`src/rtl/oka_product_accumulator.sv`:
```
// Multiply-accumulate back end for OKA_32bit: sums a programmed number of
// products from a valid/ready stream and holds the total for a downstream sink.
module oka_product_accumulator #(
  parameter int PW = 63,
  parameter int AW = 72,
  parameter int LW = 8
) (
  input  logic          clk,
  input  logic          rst,
  input  logic          start,
  input  logic [LW-1:0] len,
  input  logic          p_valid,
  input  logic [PW-1:0] p_data,
  output logic          p_ready,
  output logic          res_valid,
  output logic [AW-1:0] res_data,
  input  logic          res_ready,
  output logic          overflow,
  output logic          busy
);

  typedef enum logic [1:0] {
    ST_IDLE = 2'd0,
    ST_ACC  = 2'd1,
    ST_HOLD = 2'd2
  } state_e;

  state_e        state_q, state_d;
  logic [AW-1:0] acc_q, acc_d;
  logic [LW-1:0] cnt_q, cnt_d;
  logic [LW-1:0] len_q, len_d;
  logic [AW-1:0] res_q, res_d;
  logic          ovf_q, ovf_d;
  logic          res_valid_q, res_valid_d;

  // One extra bit captures the carry out of the AW-bit add.
  logic [AW:0]   sum_w;
  logic [LW-1:0] cnt_inc_w;

  assign sum_w     = {1'b0, acc_q} + {{(AW + 1 - PW){1'b0}}, p_data};
  assign cnt_inc_w = cnt_q + LW'(1);

  assign p_ready   = (state_q == ST_ACC);
  assign busy      = (state_q != ST_IDLE);
  assign res_valid = res_valid_q;
  assign res_data  = res_q;
  assign overflow  = ovf_q;

  always_comb begin
    // NOTE: every next-state variable takes its held value first, so no path
    // through the case below can leave one unassigned and infer a latch.
    state_d     = state_q;
    acc_d       = acc_q;
    cnt_d       = cnt_q;
    len_d       = len_q;
    res_d       = res_q;
    ovf_d       = ovf_q;
    res_valid_d = res_valid_q;

    unique case (state_q)
      ST_IDLE: begin
        if (start) begin
          ovf_d = 1'b0;
          if (len != LW'(0)) begin
            len_d   = len;
            acc_d   = '0;
            cnt_d   = '0;
            state_d = ST_ACC;
          end else begin
            res_d       = '0;
            res_valid_d = 1'b1;
            state_d     = ST_HOLD;
          end
        end
      end

      ST_ACC: begin
        if (p_valid) begin
          acc_d = sum_w[AW-1:0];
          cnt_d = cnt_inc_w;
          if (sum_w[AW]) ovf_d = 1'b1;
          // Last beat: publish the sum directly so res_valid lands next cycle.
          if (cnt_inc_w == len_q) begin
            res_d       = sum_w[AW-1:0];
            res_valid_d = 1'b1;
            state_d     = ST_HOLD;
          end
        end
      end

      ST_HOLD: begin
        if (res_ready) begin
          res_valid_d = 1'b0;
          state_d     = ST_IDLE;
        end
      end

      default: begin
        state_d     = ST_IDLE;
        res_valid_d = 1'b0;
      end
    endcase
  end

  // NOTE: state registers use non-blocking assignments so every flop samples
  // the pre-edge values of the others, independent of statement order.
  always_ff @(posedge clk) begin
    if (rst) begin
      state_q     <= ST_IDLE;
      acc_q       <= '0;
      cnt_q       <= '0;
      len_q       <= '0;
      res_q       <= '0;
      ovf_q       <= 1'b0;
      res_valid_q <= 1'b0;
    end else begin
      state_q     <= state_d;
      acc_q       <= acc_d;
      cnt_q       <= cnt_d;
      len_q       <= len_d;
      res_q       <= res_d;
      ovf_q       <= ovf_d;
      res_valid_q <= res_valid_d;
    end
  end

endmodule

```
`config.mk`:
```
export PLATFORM = ihp-sg13g2
export DESIGN_NAME = oka_product_accumulator
export DESIGN_NICKNAME = d
export VERILOG_FILES = /design/src/rtl/oka_product_accumulator.sv
export SDC_FILE = /design/constraint.sdc
export NUM_CORES = 1
export LEC_CHECK = 0
export ABC_AREA = 1
export BUFFER_PORTS_ARGS = -buffer_cell sg13g2_buf_4
export CAP_MARGIN = 20
export CORE_ASPECT_RATIO = 2
export CORE_MARGIN = 30
export CORE_UTILIZATION = 25
export CTS_CLUSTER_DIAMETER = 100
export DETAILED_ROUTE_END_ITERATION = 8
export GPL_TIMING_DRIVEN = 0
export PLACE_DENSITY = 0.38
export SYNTH_ARGS = -nofsm -noshare
export SYNTH_HDL_FRONTEND = slang
export SYNTH_SLANG_ARGS = --single-unit
```
`constraint.sdc`:
```
create_clock -name clk -period 3.9 [get_ports clk]
set_clock_uncertainty 0.05 [all_clocks]
set_input_delay 0.39 -clock clk [delete_from_list [all_inputs] [get_ports clk]]
set_output_delay 0.39 -clock clk [all_outputs]
set_load 0.01 [all_outputs]
```
Word-level counts from Yosys, hierarchy flattened
Cells that the tools add are included.
Storage, ports and cells
  bits in registers: 164
  logic and storage cells: 58
Cells by class
  add/subtract/negate cells: 2
  equal/unequal tests: 10
  mux-type cells: 29
  reductions and logical operators: 10
Operator list (count)
  2-to-1 mux 72 bit: 7
  one-hot mux 72 bit (2 select lines): 2
  adder 72 x 63 -> 73 bit: 1
  2-to-1 mux 8 bit: 3
  one-hot mux 8 bit (2 select lines): 1
  AND reduction 4 bit: 3
  2-to-1 mux 2 bit: 5
  inequality test 2 bit (second input constant): 5
  AND reduction 5 bit: 2
  adder 8 x 1 -> 8 bit (second input constant): 1
  == test 8 bit: 1
  2-to-1 mux 1 bit: 8
  nonzero test 8 bit: 1
  one-hot mux 2 bit (3 select lines): 1
  inequality test 2 x 1 -> 1 bit (second input constant): 2
  nonzero test 2 bit: 2
  one-hot mux 1 bit (3 select lines): 1
  AND reduction 3 bit: 1
  == test 2 x 1 -> 1 bit (second input constant): 1
  == test 2 bit (second input constant): 1
  zero test 2 bit: 1
  one-hot mux 1 bit (2 select lines): 1

Depth between registers and ports, before layout
Gate-level depths: netlist (run 1).
  word-level depth: 5
  gate-level depth with buffers: 39

Worst setup path before layout (run 1)
No wires, ideal clock.
  kind: input port to flip-flop
  from: in p_data[0]
  to: reg acc_q[68]
  setup time: 0.122 ns
  data arrival time: 2.610 ns
  path slack: 1.118 ns
  cell stages on the path: 36
  buffers on the path: 0
  cells stage by stage: nand2_2 o21ai_1 nand2_2 nand2_2 nand3_1 nand2_2 nand2_2 nand3_1 nand4_1 nand2b_2 nand3_1 nand2_2 nand2_2 nand2_2 nand2_2 nand2_2 nand2_2 nand2_2 nand2_2 nand2_2 nand2_2 nand2_2 nand2_2 nand2_2 nand2_2 nand2_2 nand2_2 nand2_2 nand2_2 nand2_2 nand3_1 nor2_2 nand3_1 nand2_1 nand2_2 a21oi_2
Between the ends
  cells in the longest elaborated chain, start to end: 3
Ends and longest elaborated chain
  start, declared: RTL line 13  | input logic [PW-1:0] p_data,
  adder 72 x 63 -> 73 bit: RTL line 40  | assign sum_w = {1'b0, acc_q} + {{(AW + 1 - PW){1'b0}}, p_data};
  2-to-1 mux 72 bit: RTL line 78  | if (p_valid) begin
  one-hot mux 72 bit (2 select lines): RTL line 60  | unique case (state_q)
  end signal, assigned: RTL line 110  | acc_q <= '0;
  end signal, assigned: RTL line 118  | acc_q <= acc_d;
  end, declared: RTL line 29  | logic [AW-1:0] acc_q, acc_d;
Every way passes these cells. The select of a mux whose other input is x is not followed.
A chain may end at the register's enable or synchronous reset.

Worst setup path after layout (run 1)
  from: reg acc_q[0]
  to: reg acc_q[58]
Between the ends
  cells in the longest elaborated chain, start to end: 3
Ends and longest elaborated chain (RTL line)
  adder 72 x 63 -> 73 bit: 40
  2-to-1 mux 72 bit: 78
  one-hot mux 72 bit (2 select lines): 60
Every way passes these cells. The select of a mux whose other input is x is not followed.

==> results of run 1 <==
metrics by stage:
| stage | power (uW) | cell area, um^2 |
|---|---|---|
| floorplan | 3380 | 20200 |
| global placement | 3910 | 22400 |
| detailed placement | 3970 | 22800 |
| CTS | 6530 | 25100 |
| global route | 6760 | 25100 |
| finish | 6460 | 25100 |
state kept, by name (all words and copies together), names as in the netlist:
signal	count
len_q	8
cnt_q	8
res_data	72
acc_q	72
overflow	1
res_valid	1
state_q	2
synth_stat cells:
| cell | instances |
|---|---|
| or2_2 | 1 |
| buf_1 | 47 |
| a21o_1 | 3 |
| buf_4 | 1 |
| nand4_1 | 3 |
| nand2b_2 | 2 |
| a22oi_1 | 8 |
| xnor2_1 | 12 |
| a21oi_1 | 290 |
| buf_2 | 2 |
| nor2_2 | 8 |
| nand3b_1 | 7 |
| o21ai_1 | 205 |
| nand3_1 | 57 |
| nor3_1 | 10 |
| dfrbpq_1 | 164 |
| nand2_1 | 148 |
| nand2b_1 | 8 |
| or2_1 | 5 |
| inv_1 | 152 |
| a221oi_1 | 2 |
| inv_2 | 8 |
| a21oi_2 | 2 |
| inv_4 | 5 |
| nor2_1 | 179 |
| dlygate4sd2_1 | 5 |
| and3_1 | 4 |
| nand2_2 | 65 |
| and2_1 | 10 |
| tiehi | 1 |
| xor2_1 | 4 |
| buf_8 | 8 |
| nor2b_1 | 32 |
| nor4_1 | 3 |
metal layers:
metal   vias up  wire, um  global-route usage [%]
Metal1     5679         -                       -
Metal2     4825     35300                    18.7
Metal3      127     23800                    9.82
Metal4        0       923                  0.0486
Metal5        -         0                       0
report_power, final:
group	internal, uW	switching (uW)
Clock	1820	707
Sequential	2600	112
Combinational	446	777
Total	4860	1590
layout make-up:
class | count | area [um^2]
multi-input cells | 1068 | 9430
tie cells | 164 | 1190
clock buffers | 49 | 2220
plain buffers | 63 | 635
repair buffers | 209 | 2610
fillers | 5184 | 50800
clock inverters | 4 | 21.8
inverters | 165 | 940
flip-flops and latches | 164 | 8030
cell usage in the layout, fill, tap and decap left out, drive strengths merged, types with 7 or more instances in the layout:
cell type | synthesis | layout
a21oi | 292 | 292
a22oi | 8 | 8
and2 | 10 | 10
buf | 58 | 316
dfrbpq | 164 | 164
inv | 165 | 169
nand2 | 213 | 213
nand2b | 10 | 10
nand3 | 57 | 57
nand3b | 7 | 7
nor2 | 187 | 187
nor2b | 32 | 32
nor3 | 10 | 10
o21ai | 205 | 205
tiehi | 1 | 164
xnor2 | 12 | 12
critical path, delay by kind of cell, from the launching register on:
kind               cells  cell delay [ps]
AOI/OAI and AO/OA      3              600
and+or+nand+nor       34             2360
DFF                    1              200
worst max path at each step:
stage,slack [ps],to,startpoint,depth (start not counted)
final,540,acc_q[58]$_SDFFE_PP0P_,acc_q[0]$_SDFFE_PP0P_,37
after global placement,310,acc_q[58]$_SDFFE_PP0P_,p_data[0],38
after floorplan,1120,acc_q[68]$_SDFFE_PP0P_,p_data[0],36
after global routing,160,acc_q[58]$_SDFFE_PP0P_,acc_q[0]$_SDFFE_PP0P_,37
after CTS,520,res_data[69]$_SDFFE_PP0P_,cnt_q[0]$_SDFFE_PP0P_,21
after detailed placement,290,acc_q[58]$_SDFFE_PP0P_,p_data[0],38
logic make-up after synthesis:
logic type,after synthesis
and+or+nand+nor,542
other,1
buffers and inverters,228
xor gates and xnor gates,16
AOI/OAI and AO/OA,510
DFF,164
==> run_results.csv, run 1 <==
group,metric,value,unit
clock_network,clk_latency,300,ps
yosys,ys_seq_area_share,42.2,%
setup_path,rrSetupSlack,540,ps
power,ir_worst_vdd,0.00455,V
yosys,yosysTopAreaCell,"dfrbpq_1",
yosys,ys_warn_count,1,
clock_network,cts.sinks,164,
setup_path,reg2reg_depth,37,
placed_design,portBuffers,151,
setup_path,crit_top_cell,"nand2_2",
clock_network,post_cts.repair.setup_buffers,0,
clock_network,clkSlewWorstSetupHoldPaths,20,ps
worst_hold_path,holdPathEnd,"state_q[1]$_SDFFE_PP0P_",
timing,report.final.slew_viol_count,0,
setup_path,critPathArrivalTime,3470,ps
timing,setup_tns,0,ps
run,maxCapViolations,0,
timing,slew_headroom,84.3,%
global_route,grt_pass1_wl,85900,um
timing,max_freq,0.298,GHz
yosys,netlist-cell-type-count,34,
yosys,synth_comb_area_leader,"compound AO/OA/AOI/OAI gates",
die,io_pins,152,
clock_network,post_cts_resized,0,
clock_network,cts_root_buf,"buf_16",
worst_hold_path,worstHoldStart,"rst",
die,start_util,25.1,%
timing,fin_crit,3360,ps
global_route,grt_use_total,6.92,%
clock_network,clk_path_buf_depth,3,
placed_design,dp.final_hpwl,51300,um
setup_path,endpoint_kind,"flop",
outcome,violations,"fanout limit",
timing,hold_ws,188,ps
layout,finalNonFillerCells,1886,
die,tapCellCount,0,
yosys,synth_mux_area_share,0,%
placed_design,gp_congestion,0.525,
detailed_routing,vias,10631,
yosys,synth_simple_gate_area_share,23.7,%
die,row_count,103,
setup_path,crit_slowest_cell,"o21ai_1",
outcome,status,"finished, violations left",
placed_design,dp.cells,1833,
power,powerDensity,258,mW/mm^2
worst_hold_path,hp-class,"in2reg",
detailed_routing,drt_iter0_drc,442,
timing,rsz0062_at_grt,"false",
setup_path,start_kind,"flop",
yosys,netlist.area_leader.share,42.2,%
yosys,avgSynthCellArea,13.0,um^2
setup_path,crit_type,"reg2reg",
die,core_area,0.0759,mm^2
global_route,antenna_found_initial,0,
clock_network,cts_tree,"built",
timing,layout_setup_ws,542,ps
yosys,synth-compound-area-share,24.5,%
placed_design,post-place-ws,292,ps
yosys,syn_area,0.0190,mm^2
layout,drive_gt1_share,16.0,%
detailed_routing,dr.pass1.iters,4,
power,p_leak,3.29,uW
global_route,grt_pass1_vias,10737,
detailed_routing,vias_per_cell,5.64,
clock_network,cts_buffers,49,
worst_hold_path,holdPathStages,2,
timing,drv_fanout,1,
setup_path,cp_slowest_stage_delay,290,ps
timing,post-route-period-util,86.1,%
detailed_routing,wl_per_cell,31.9,um
detailed_routing,ant_nets,0,
timing,hold_violations,0,
yosys,synthTopCellsByArea,"dfrbpq_1 (42%), a21oi_1 (14%), o21ai_1 (9.8%)",
setup_path,r2r-start,"acc_q[0]$_SDFFE_PP0P_",
setup_path,cp_max_fo,3,
die,die_w,255,um
yosys,ys_seq_elements,164,
timing,setup_viol,0,
global_route,gr-total-overflow,0,
die,fp.dieH,450,um
detailed_routing,drc,0,
layout,syn_to_final_growth,31.7,%
setup_path,r2r_end,"acc_q[58]$_SDFFE_PP0P_",
die,die_area,0.115,mm^2
layout,utilization,33.1,%
yosys,synth-xor-area-share,1.22,%
timing,worst_pin_slew,394,ps
layout,nets,1960,
clock_network,hold_buffers,0,
yosys,synthCells,1461,
clock_network,h-tree-depth,5,
layout,antenna_cells,0,
global_route,grt_max_degree,17,
detailed_routing,wirelength,60100,um
setup_path,cp.required,4010,ps
No activity file was read; power rests on OpenSTA's default activity.
==> inputs of run 2 (changes only) <==
--- a/config.mk
+++ b/config.mk
@@ -9,7 +9,7 @@
 export BUFFER_PORTS_ARGS = -buffer_cell sg13g2_buf_4
 export CAP_MARGIN = 20
 export CORE_ASPECT_RATIO = 2
-export CORE_MARGIN = 30
+export CORE_MARGIN = 24
 export CORE_UTILIZATION = 25
 export CTS_CLUSTER_DIAMETER = 100
 export DETAILED_ROUTE_END_ITERATION = 8
==> run 2 against run 1 <==
Effect of this change: final area unchanged; combinational power about the same; routed wire length is 2.5% lower; global-route usage rose by 0.45 points; non-clock buffer count unchanged; the run still ends with fanout limit unresolved; worst setup slack worse by 1.6 ps; sequential power hardly changed; core utilization up 0.32 points.
==> run_results.csv, run 2 (synthesized netlist as in run 1, its figures left out) <==
group,metric,value,unit
timing,max_freq,0.298,GHz
global_route,grt_pass1_vias,10816,
clock_network,clk_latency,300,ps
die,fp.dieH,438,um
layout,drive_gt1_share,16.0,%
setup_path,cp_max_fo,8,
power,sw_frac_of_total,24.5,%
global_route,grt_pass1_wl,84500,um
timing,drv_fanout,1,
timing,report.final.slew_viol_count,0,
global_route,grt_use_total,7.37,%
setup_path,worst-path-buf-inv,8,
setup_path,r2r-start,"cnt_q[0]$_SDFFE_PP0P_",
outcome,status,"finished, violations left",
setup_path,cp_top_family,"buffers and inverters",
run,maxCapViolations,0,
timing,hold_violations,0,
worst_hold_path,worstHoldStart,"rst",
clock_network,clk_path_buf_depth,3,
clock_network,post_cts_resized,0,
setup_path,cp.depth,21,
power,pwr-share-seq,41.9,%
layout,final_cell_mix,"a21oi_1 (290), o21ai_1 (205), nor2_1 (179)",
detailed_routing,drt_iter0_drc,453,
layout,utilization,33.4,%
setup_path,cp.required,4020,ps
global_route,antenna_found_initial,1,
placed_design,dp.cells,1833,
timing,post-route-period-util,86.1,%
die,start_util,25.3,%
timing,slew_headroom,83.7,%
setup_path,cp_slowest_stage_delay,310,ps
global_route,gr-total-overflow,0,
die,io_pins,152,
layout,finalNonFillerCells,1886,
timing,fin_crit,3360,ps
clock_network,post_cts.repair.setup_buffers,0,
die,tapCellCount,0,
placed_design,dp.final_hpwl,50100,um
setup_path,rrSetupSlack,540,ps
setup_path,start_kind,"flop",
clock_network,h-tree-depth,5,
clock_network,cts_buffers,49,
timing,worst_pin_slew,408,ps
clock_network,hold_buffers,0,
clock_network,clkSlewWorstSetupHoldPaths,20,ps
setup_path,crit_slowest_cell,"dlygate4sd2_1",
placed_design,dpl_cell_area,0.0228,mm^2
layout,syn_to_final_growth,31.7,%
setup_path,reg2reg_depth,21,
die,die_w,243,um
setup_path,endpoint_kind,"flop",
timing,hold_ws,186,ps
detailed_routing,dr_wl_metal3,23100,um
placed_design,gp_congestion,0.511,
setup_path,critPathArrivalTime,3480,ps
die,row_count,102,
detailed_routing,drc,0,
power,p_int,4860,uW
layout,antenna_cells,0,
detailed_routing,wirelength,58600,um
detailed_routing,wl_metal4,947,um
detailed_routing,vias_per_cell,5.60,
setup_path,startpoint,"cnt_q[0]$_SDFFE_PP0P_",
worst_hold_path,holdPathStages,2,
timing,rsz0062_at_grt,"false",
layout,final_area,0.0251,mm^2
die,die_area,0.107,mm^2
clock_network,cts.sinks,164,
detailed_routing,drt-metal2-wl,34500,um
detailed_routing,ant_nets,0,
detailed_routing,wl_per_cell,31.1,um
detailed_routing,dr.pass1.iters,4,
timing,setup_viol,0,
clock_network,cts_root_buf,"buf_16",
power,powerDensity,257,mW/mm^2
power,power_frac_clock,39.3,%
layout,nets,1960,
power,combinationalPowerShare,18.8,%
outcome,violations,"fanout limit",
setup_path,r2r_end,"res_data[62]$_SDFFE_PP0P_",
worst_hold_path,holdPathEnd,"state_q[1]$_SDFFE_PP0P_",
detailed_routing,vias,10558,
power,switching_power,1580,uW
power,p_leak,3.25,uW
layout,final_common_cell,"a21oi_1",
power,ir_worst_vdd,0.00406,V
die,core_area,0.0751,mm^2
setup_path,crit_chain,"buf_1 -> nand2_1 -> nor2_1 -> inv_1 -> nor2_1 -> inv_1 -> nor3_1 -> xor2_1 -> xnor2_1 -> nand3_1 -> o21ai_1 -> nand3_1 -> nor2_1 -> inv_1 -> nor2_1 -> buf_1 -> buf_1 -> dlygate4sd2_1 -> buf_1 -> o21ai_1 -> a21oi_1",
clock_network,cts_tree,"built",
timing,setup_tns,0,ps
setup_path,crit_type,"reg2reg",
placed_design,portBuffers,151,
worst_hold_path,hp-class,"in2reg",
global_route,grt_max_degree,17,
[run 2: cell type report]
cell class | instances | area, um^2
buffer | 63 | 635
sequential | 164 | 8030
timing repair buffer | 209 | 2610
fill | 5133 | 50100
multi-input combinational | 1068 | 9430
clock buffer | 49 | 2220
inverter | 165 | 940
tie | 164 | 1190
clock inverter | 4 | 21.8
[run 2: power groups by stage]
stage / registers (uW) / clock network, uW / logic, uW
6_report: 2700 / 2530 / 1210
5_1_grt: 2730 / 2650 / 1380
4_1_cts: 2710 / 2570 / 1240
3_5_place_dp: 2720 / 0 / 1240
3_3_place_gp: 2720 / 0 / 1180
2_1_floorplan: 2700 / 0 / 677
[run 2: through the flow]
stage,setup slack [ps],power [uW]
2_1_floorplan,1120,3380
3_3_place_gp,338,3900
3_5_place_dp,316,3960
4_1_cts,465,6520
5_1_grt,170,6760
6_report,540,6450
[run 2: worst max-delay path by stage]
stage / to / slack, ps
finish: res_data[62]$_SDFFE_PP0P_ / 540
global route: res_data[69]$_SDFFE_PP0P_ / 170
CTS: res_data[68]$_SDFFE_PP0P_ / 460
detailed placement: acc_q[58]$_SDFFE_PP0P_ / 320
global placement: acc_q[58]$_SDFFE_PP0P_ / 340
floorplan: acc_q[68]$_SDFFE_PP0P_ / 1120
[run 2: worst register-to-register path, stage delays in order (launching register included)]
cell and delay (ps):
dfrbpq_1 170, buf_1 130, nand2_1 110, nor2_1 110, inv_1 50, nor2_1 110, inv_1 70, nor3_1 190
xor2_1 200, xnor2_1 120, nand3_1 100, o21ai_1 170, nand3_1 100, nor2_1 70, inv_1 50, nor2_1 200
buf_1 230, buf_1 300, dlygate4sd2_1 320, buf_1 220, o21ai_1 100, a21oi_1 70
[run 2: metal layers]
layer   up-vias  global-route usage [%]  share of wire, %
Metal3      143                    10.3                39
Metal2     4739                    20.1                59
Metal5        -                       0            0.0051
Metal1     5674                       -                 -
Metal4        2                  0.0283               1.6
==> inputs of run 3 (changes only) <==
--- a/config.mk
+++ b/config.mk
@@ -6,15 +6,15 @@
 export NUM_CORES = 1
 export LEC_CHECK = 0
 export ABC_AREA = 1
-export BUFFER_PORTS_ARGS = -buffer_cell sg13g2_buf_4
 export CAP_MARGIN = 20
 export CORE_ASPECT_RATIO = 2
 export CORE_MARGIN = 24
 export CORE_UTILIZATION = 25
 export CTS_CLUSTER_DIAMETER = 100
 export DETAILED_ROUTE_END_ITERATION = 8
+export DONT_BUFFER_PORTS = 1
 export GPL_TIMING_DRIVEN = 0
-export PLACE_DENSITY = 0.38
+export PLACE_DENSITY = 0.35
 export SYNTH_ARGS = -nofsm -noshare
 export SYNTH_HDL_FRONTEND = slang
 export SYNTH_SLANG_ARGS = --single-unit
==> run 3 against run 2 <==
Effect of this change: the flow still finishes with violations (fanout limit); core utilization fell by 2.9 points; total power fell by 2.3%; die area did not move; fmax rose by 2.7%.
==> run_results.csv, run 3 (synthesized netlist as in run 1, its figures left out) <==
group,metric,value,unit
detailed_routing,drt_iter0_drc,485,
clock_network,cts_root_buf,"buf_16",
setup_path,start_kind,"flop",
die,row_count,102,
layout,final_cell_mix,"a21oi_1 (290), o21ai_1 (205), nor2_1 (179)",
detailed_routing,wl_per_cell,34.3,um
outcome,violations,"fanout limit",
layout,syn_to_final_growth,20.2,%
timing,report.final.slew_viol_count,0,
layout,utilization,30.5,%
worst_hold_path,worstHoldStart,"rst",
worst_hold_path,hp-class,"in2reg",
run,maxCapViolations,0,
worst_hold_path,holdPathEnd,"state_q[1]$_SDFFE_PP0P_",
power,p_leak,3.35,uW
clock_network,post_cts_resized,0,
setup_path,r2r-start,"cnt_q[0]$_SDFFE_PP0P_",
worst_hold_path,holdPathStages,1,
detailed_routing,vias_per_cell,5.87,
placed_design,dp.final_hpwl,50400,um
layout,num-fill-cells,5174,
die,die_w,243,um
timing,max_freq,0.306,GHz
setup_path,rrSetupSlack,630,ps
placed_design,portBuffers,0,
timing,setup_viol,0,
detailed_routing,ant_nets,0,
die,tapCellCount,0,
die,die_area,0.107,mm^2
layout,drive_gt1_share,8.70,%
clock_network,h-tree-depth,5,
timing,drv_fanout,1,
power,ir_worst_vdd,0.00361,V
detailed_routing,drc,0,
clock_network,cts.sinks,164,
clock_network,clk_latency,300,ps
clock_network,hold_buffers,0,
setup_path,cp.required,4010,ps
clock_network,post_cts.repair.setup_buffers,0,
clock_network,clkSlewWorstSetupHoldPaths,20,ps
global_route,antenna_found_initial,1,
clock_network,clk_path_buf_depth,3,
setup_path,endpoint_kind,"flop",
global_route,grt_pass1_wl,84000,um
placed_design,dpl_cell_area,0.0206,mm^2
global_route,gr-total-overflow,0,
setup_path,crit_type,"reg2reg",
detailed_routing,vias,10179,
outcome,status,"finished, violations left",
die,io_pins,152,
layout,final_area,0.0229,mm^2
timing,rsz0062_at_grt,"false",
timing,hold_ws,97.7,ps
timing,setup_tns,0,ps
timing,post-route-period-util,83.9,%
layout,antenna_cells,0,
global_route,grt_max_degree,17,
setup_path,reg2reg_depth,21,
timing,slew_headroom,84.0,%
timing,worst_pin_slew,401,ps
global_route,grt_pass1_vias,10077,
detailed_routing,dr.pass1.iters,4,
clock_network,cts_buffers,49,
layout,nets,1809,
placed_design,gp_congestion,0.500,
detailed_routing,wirelength,59600,um
layout,final_common_cell,"a21oi_1",
setup_path,cp_max_fo,8,
die,start_util,25.3,%
die,core_area,0.0751,mm^2
clock_network,cts_tree,"built",
die,fp.dieH,438,um
power,powerDensity,275,mW/mm^2
global_route,grt_use_total,7.41,%
timing,fin_crit,3270,ps
setup_path,critPathArrivalTime,3390,ps
timing,hold_violations,0,
setup_path,r2r_end,"res_data[63]$_SDFFE_PP0P_",
-- run 3: changes by cell type in the layout (fill, tap and decap cells not counted) --
| cell | delta |
|---|---|
| buf_4 | -151 |
-- run 3: area by class of cell --
class | instances | area [um^2] | area share (%)
buffer | 63 | 635 | 2.77
clock buffer | 49 | 2220 | 9.71
clock inverter | 4 | 21.8 | 0.0951
inverter | 165 | 940 | 4.11
multi-input combinational | 1068 | 9430 | 41.2
sequential | 164 | 8030 | 35.1
tie | 164 | 1190 | 5.20
timing repair buffer | 58 | 421 | 1.84
-- run 3: worst max-delay path: stages, from the launching register on --
cell and delay, ps:
dfrbpq_1 160, buf_1 140, nand2_1 120, nor2_1 120, inv_1 50, nor2_1 110
inv_1 60, nor3_1 140, xor2_1 200, xnor2_1 120, nand3_1 110, o21ai_1 160
nand3_1 100, nor2_1 80, inv_1 70, nor2_1 210, buf_1 190, buf_1 240
dlygate4sd2_1 300, buf_1 220, o21ai_1 110, a21oi_1 80
-- run 3: power breakdown --
group          switching [uW]  internal [uW]
clock                     720           1820
combinational             699            306
sequential                153           2600
total                    1570           4720
-- run 3: routing by layer --
metal | vias to the layer above | GRT usage [%] | routed length [um]
Metal1 | 5367 | - | -
Metal3 | 152 | 10.3 | 23300
Metal5 | - | 0 | 1
Metal2 | 4658 | 20.2 | 35200
Metal4 | 2 | 0.0566 | 1090
-- run 3: per-stage QoR --
step	power [uW]	std cells	worst slack, ps
2_1_floorplan	3380	1624	1120
3_3_place_gp	3730	1624	447
3_5_place_dp	3790	1680	441
4_1_cts	6370	1733	581
5_1_grt	6590	1735	231
6_report	6300	1735	628
-- run 3: worst max-delay path by stage --
stage | from | end | slack, ps
2_1_floorplan | p_data[0] | acc_q[68]$_SDFFE_PP0P_ | 1120
3_3_place_gp | p_data[0] | acc_q[61]$_SDFFE_PP0P_ | 450
3_5_place_dp | p_data[0] | acc_q[61]$_SDFFE_PP0P_ | 440
4_1_cts | cnt_q[0]$_SDFFE_PP0P_ | res_data[63]$_SDFFE_PP0P_ | 580
5_1_grt | acc_q[1]$_SDFFE_PP0P_ | acc_q[61]$_SDFFE_PP0P_ | 230
6_report | cnt_q[0]$_SDFFE_PP0P_ | res_data[63]$_SDFFE_PP0P_ | 630
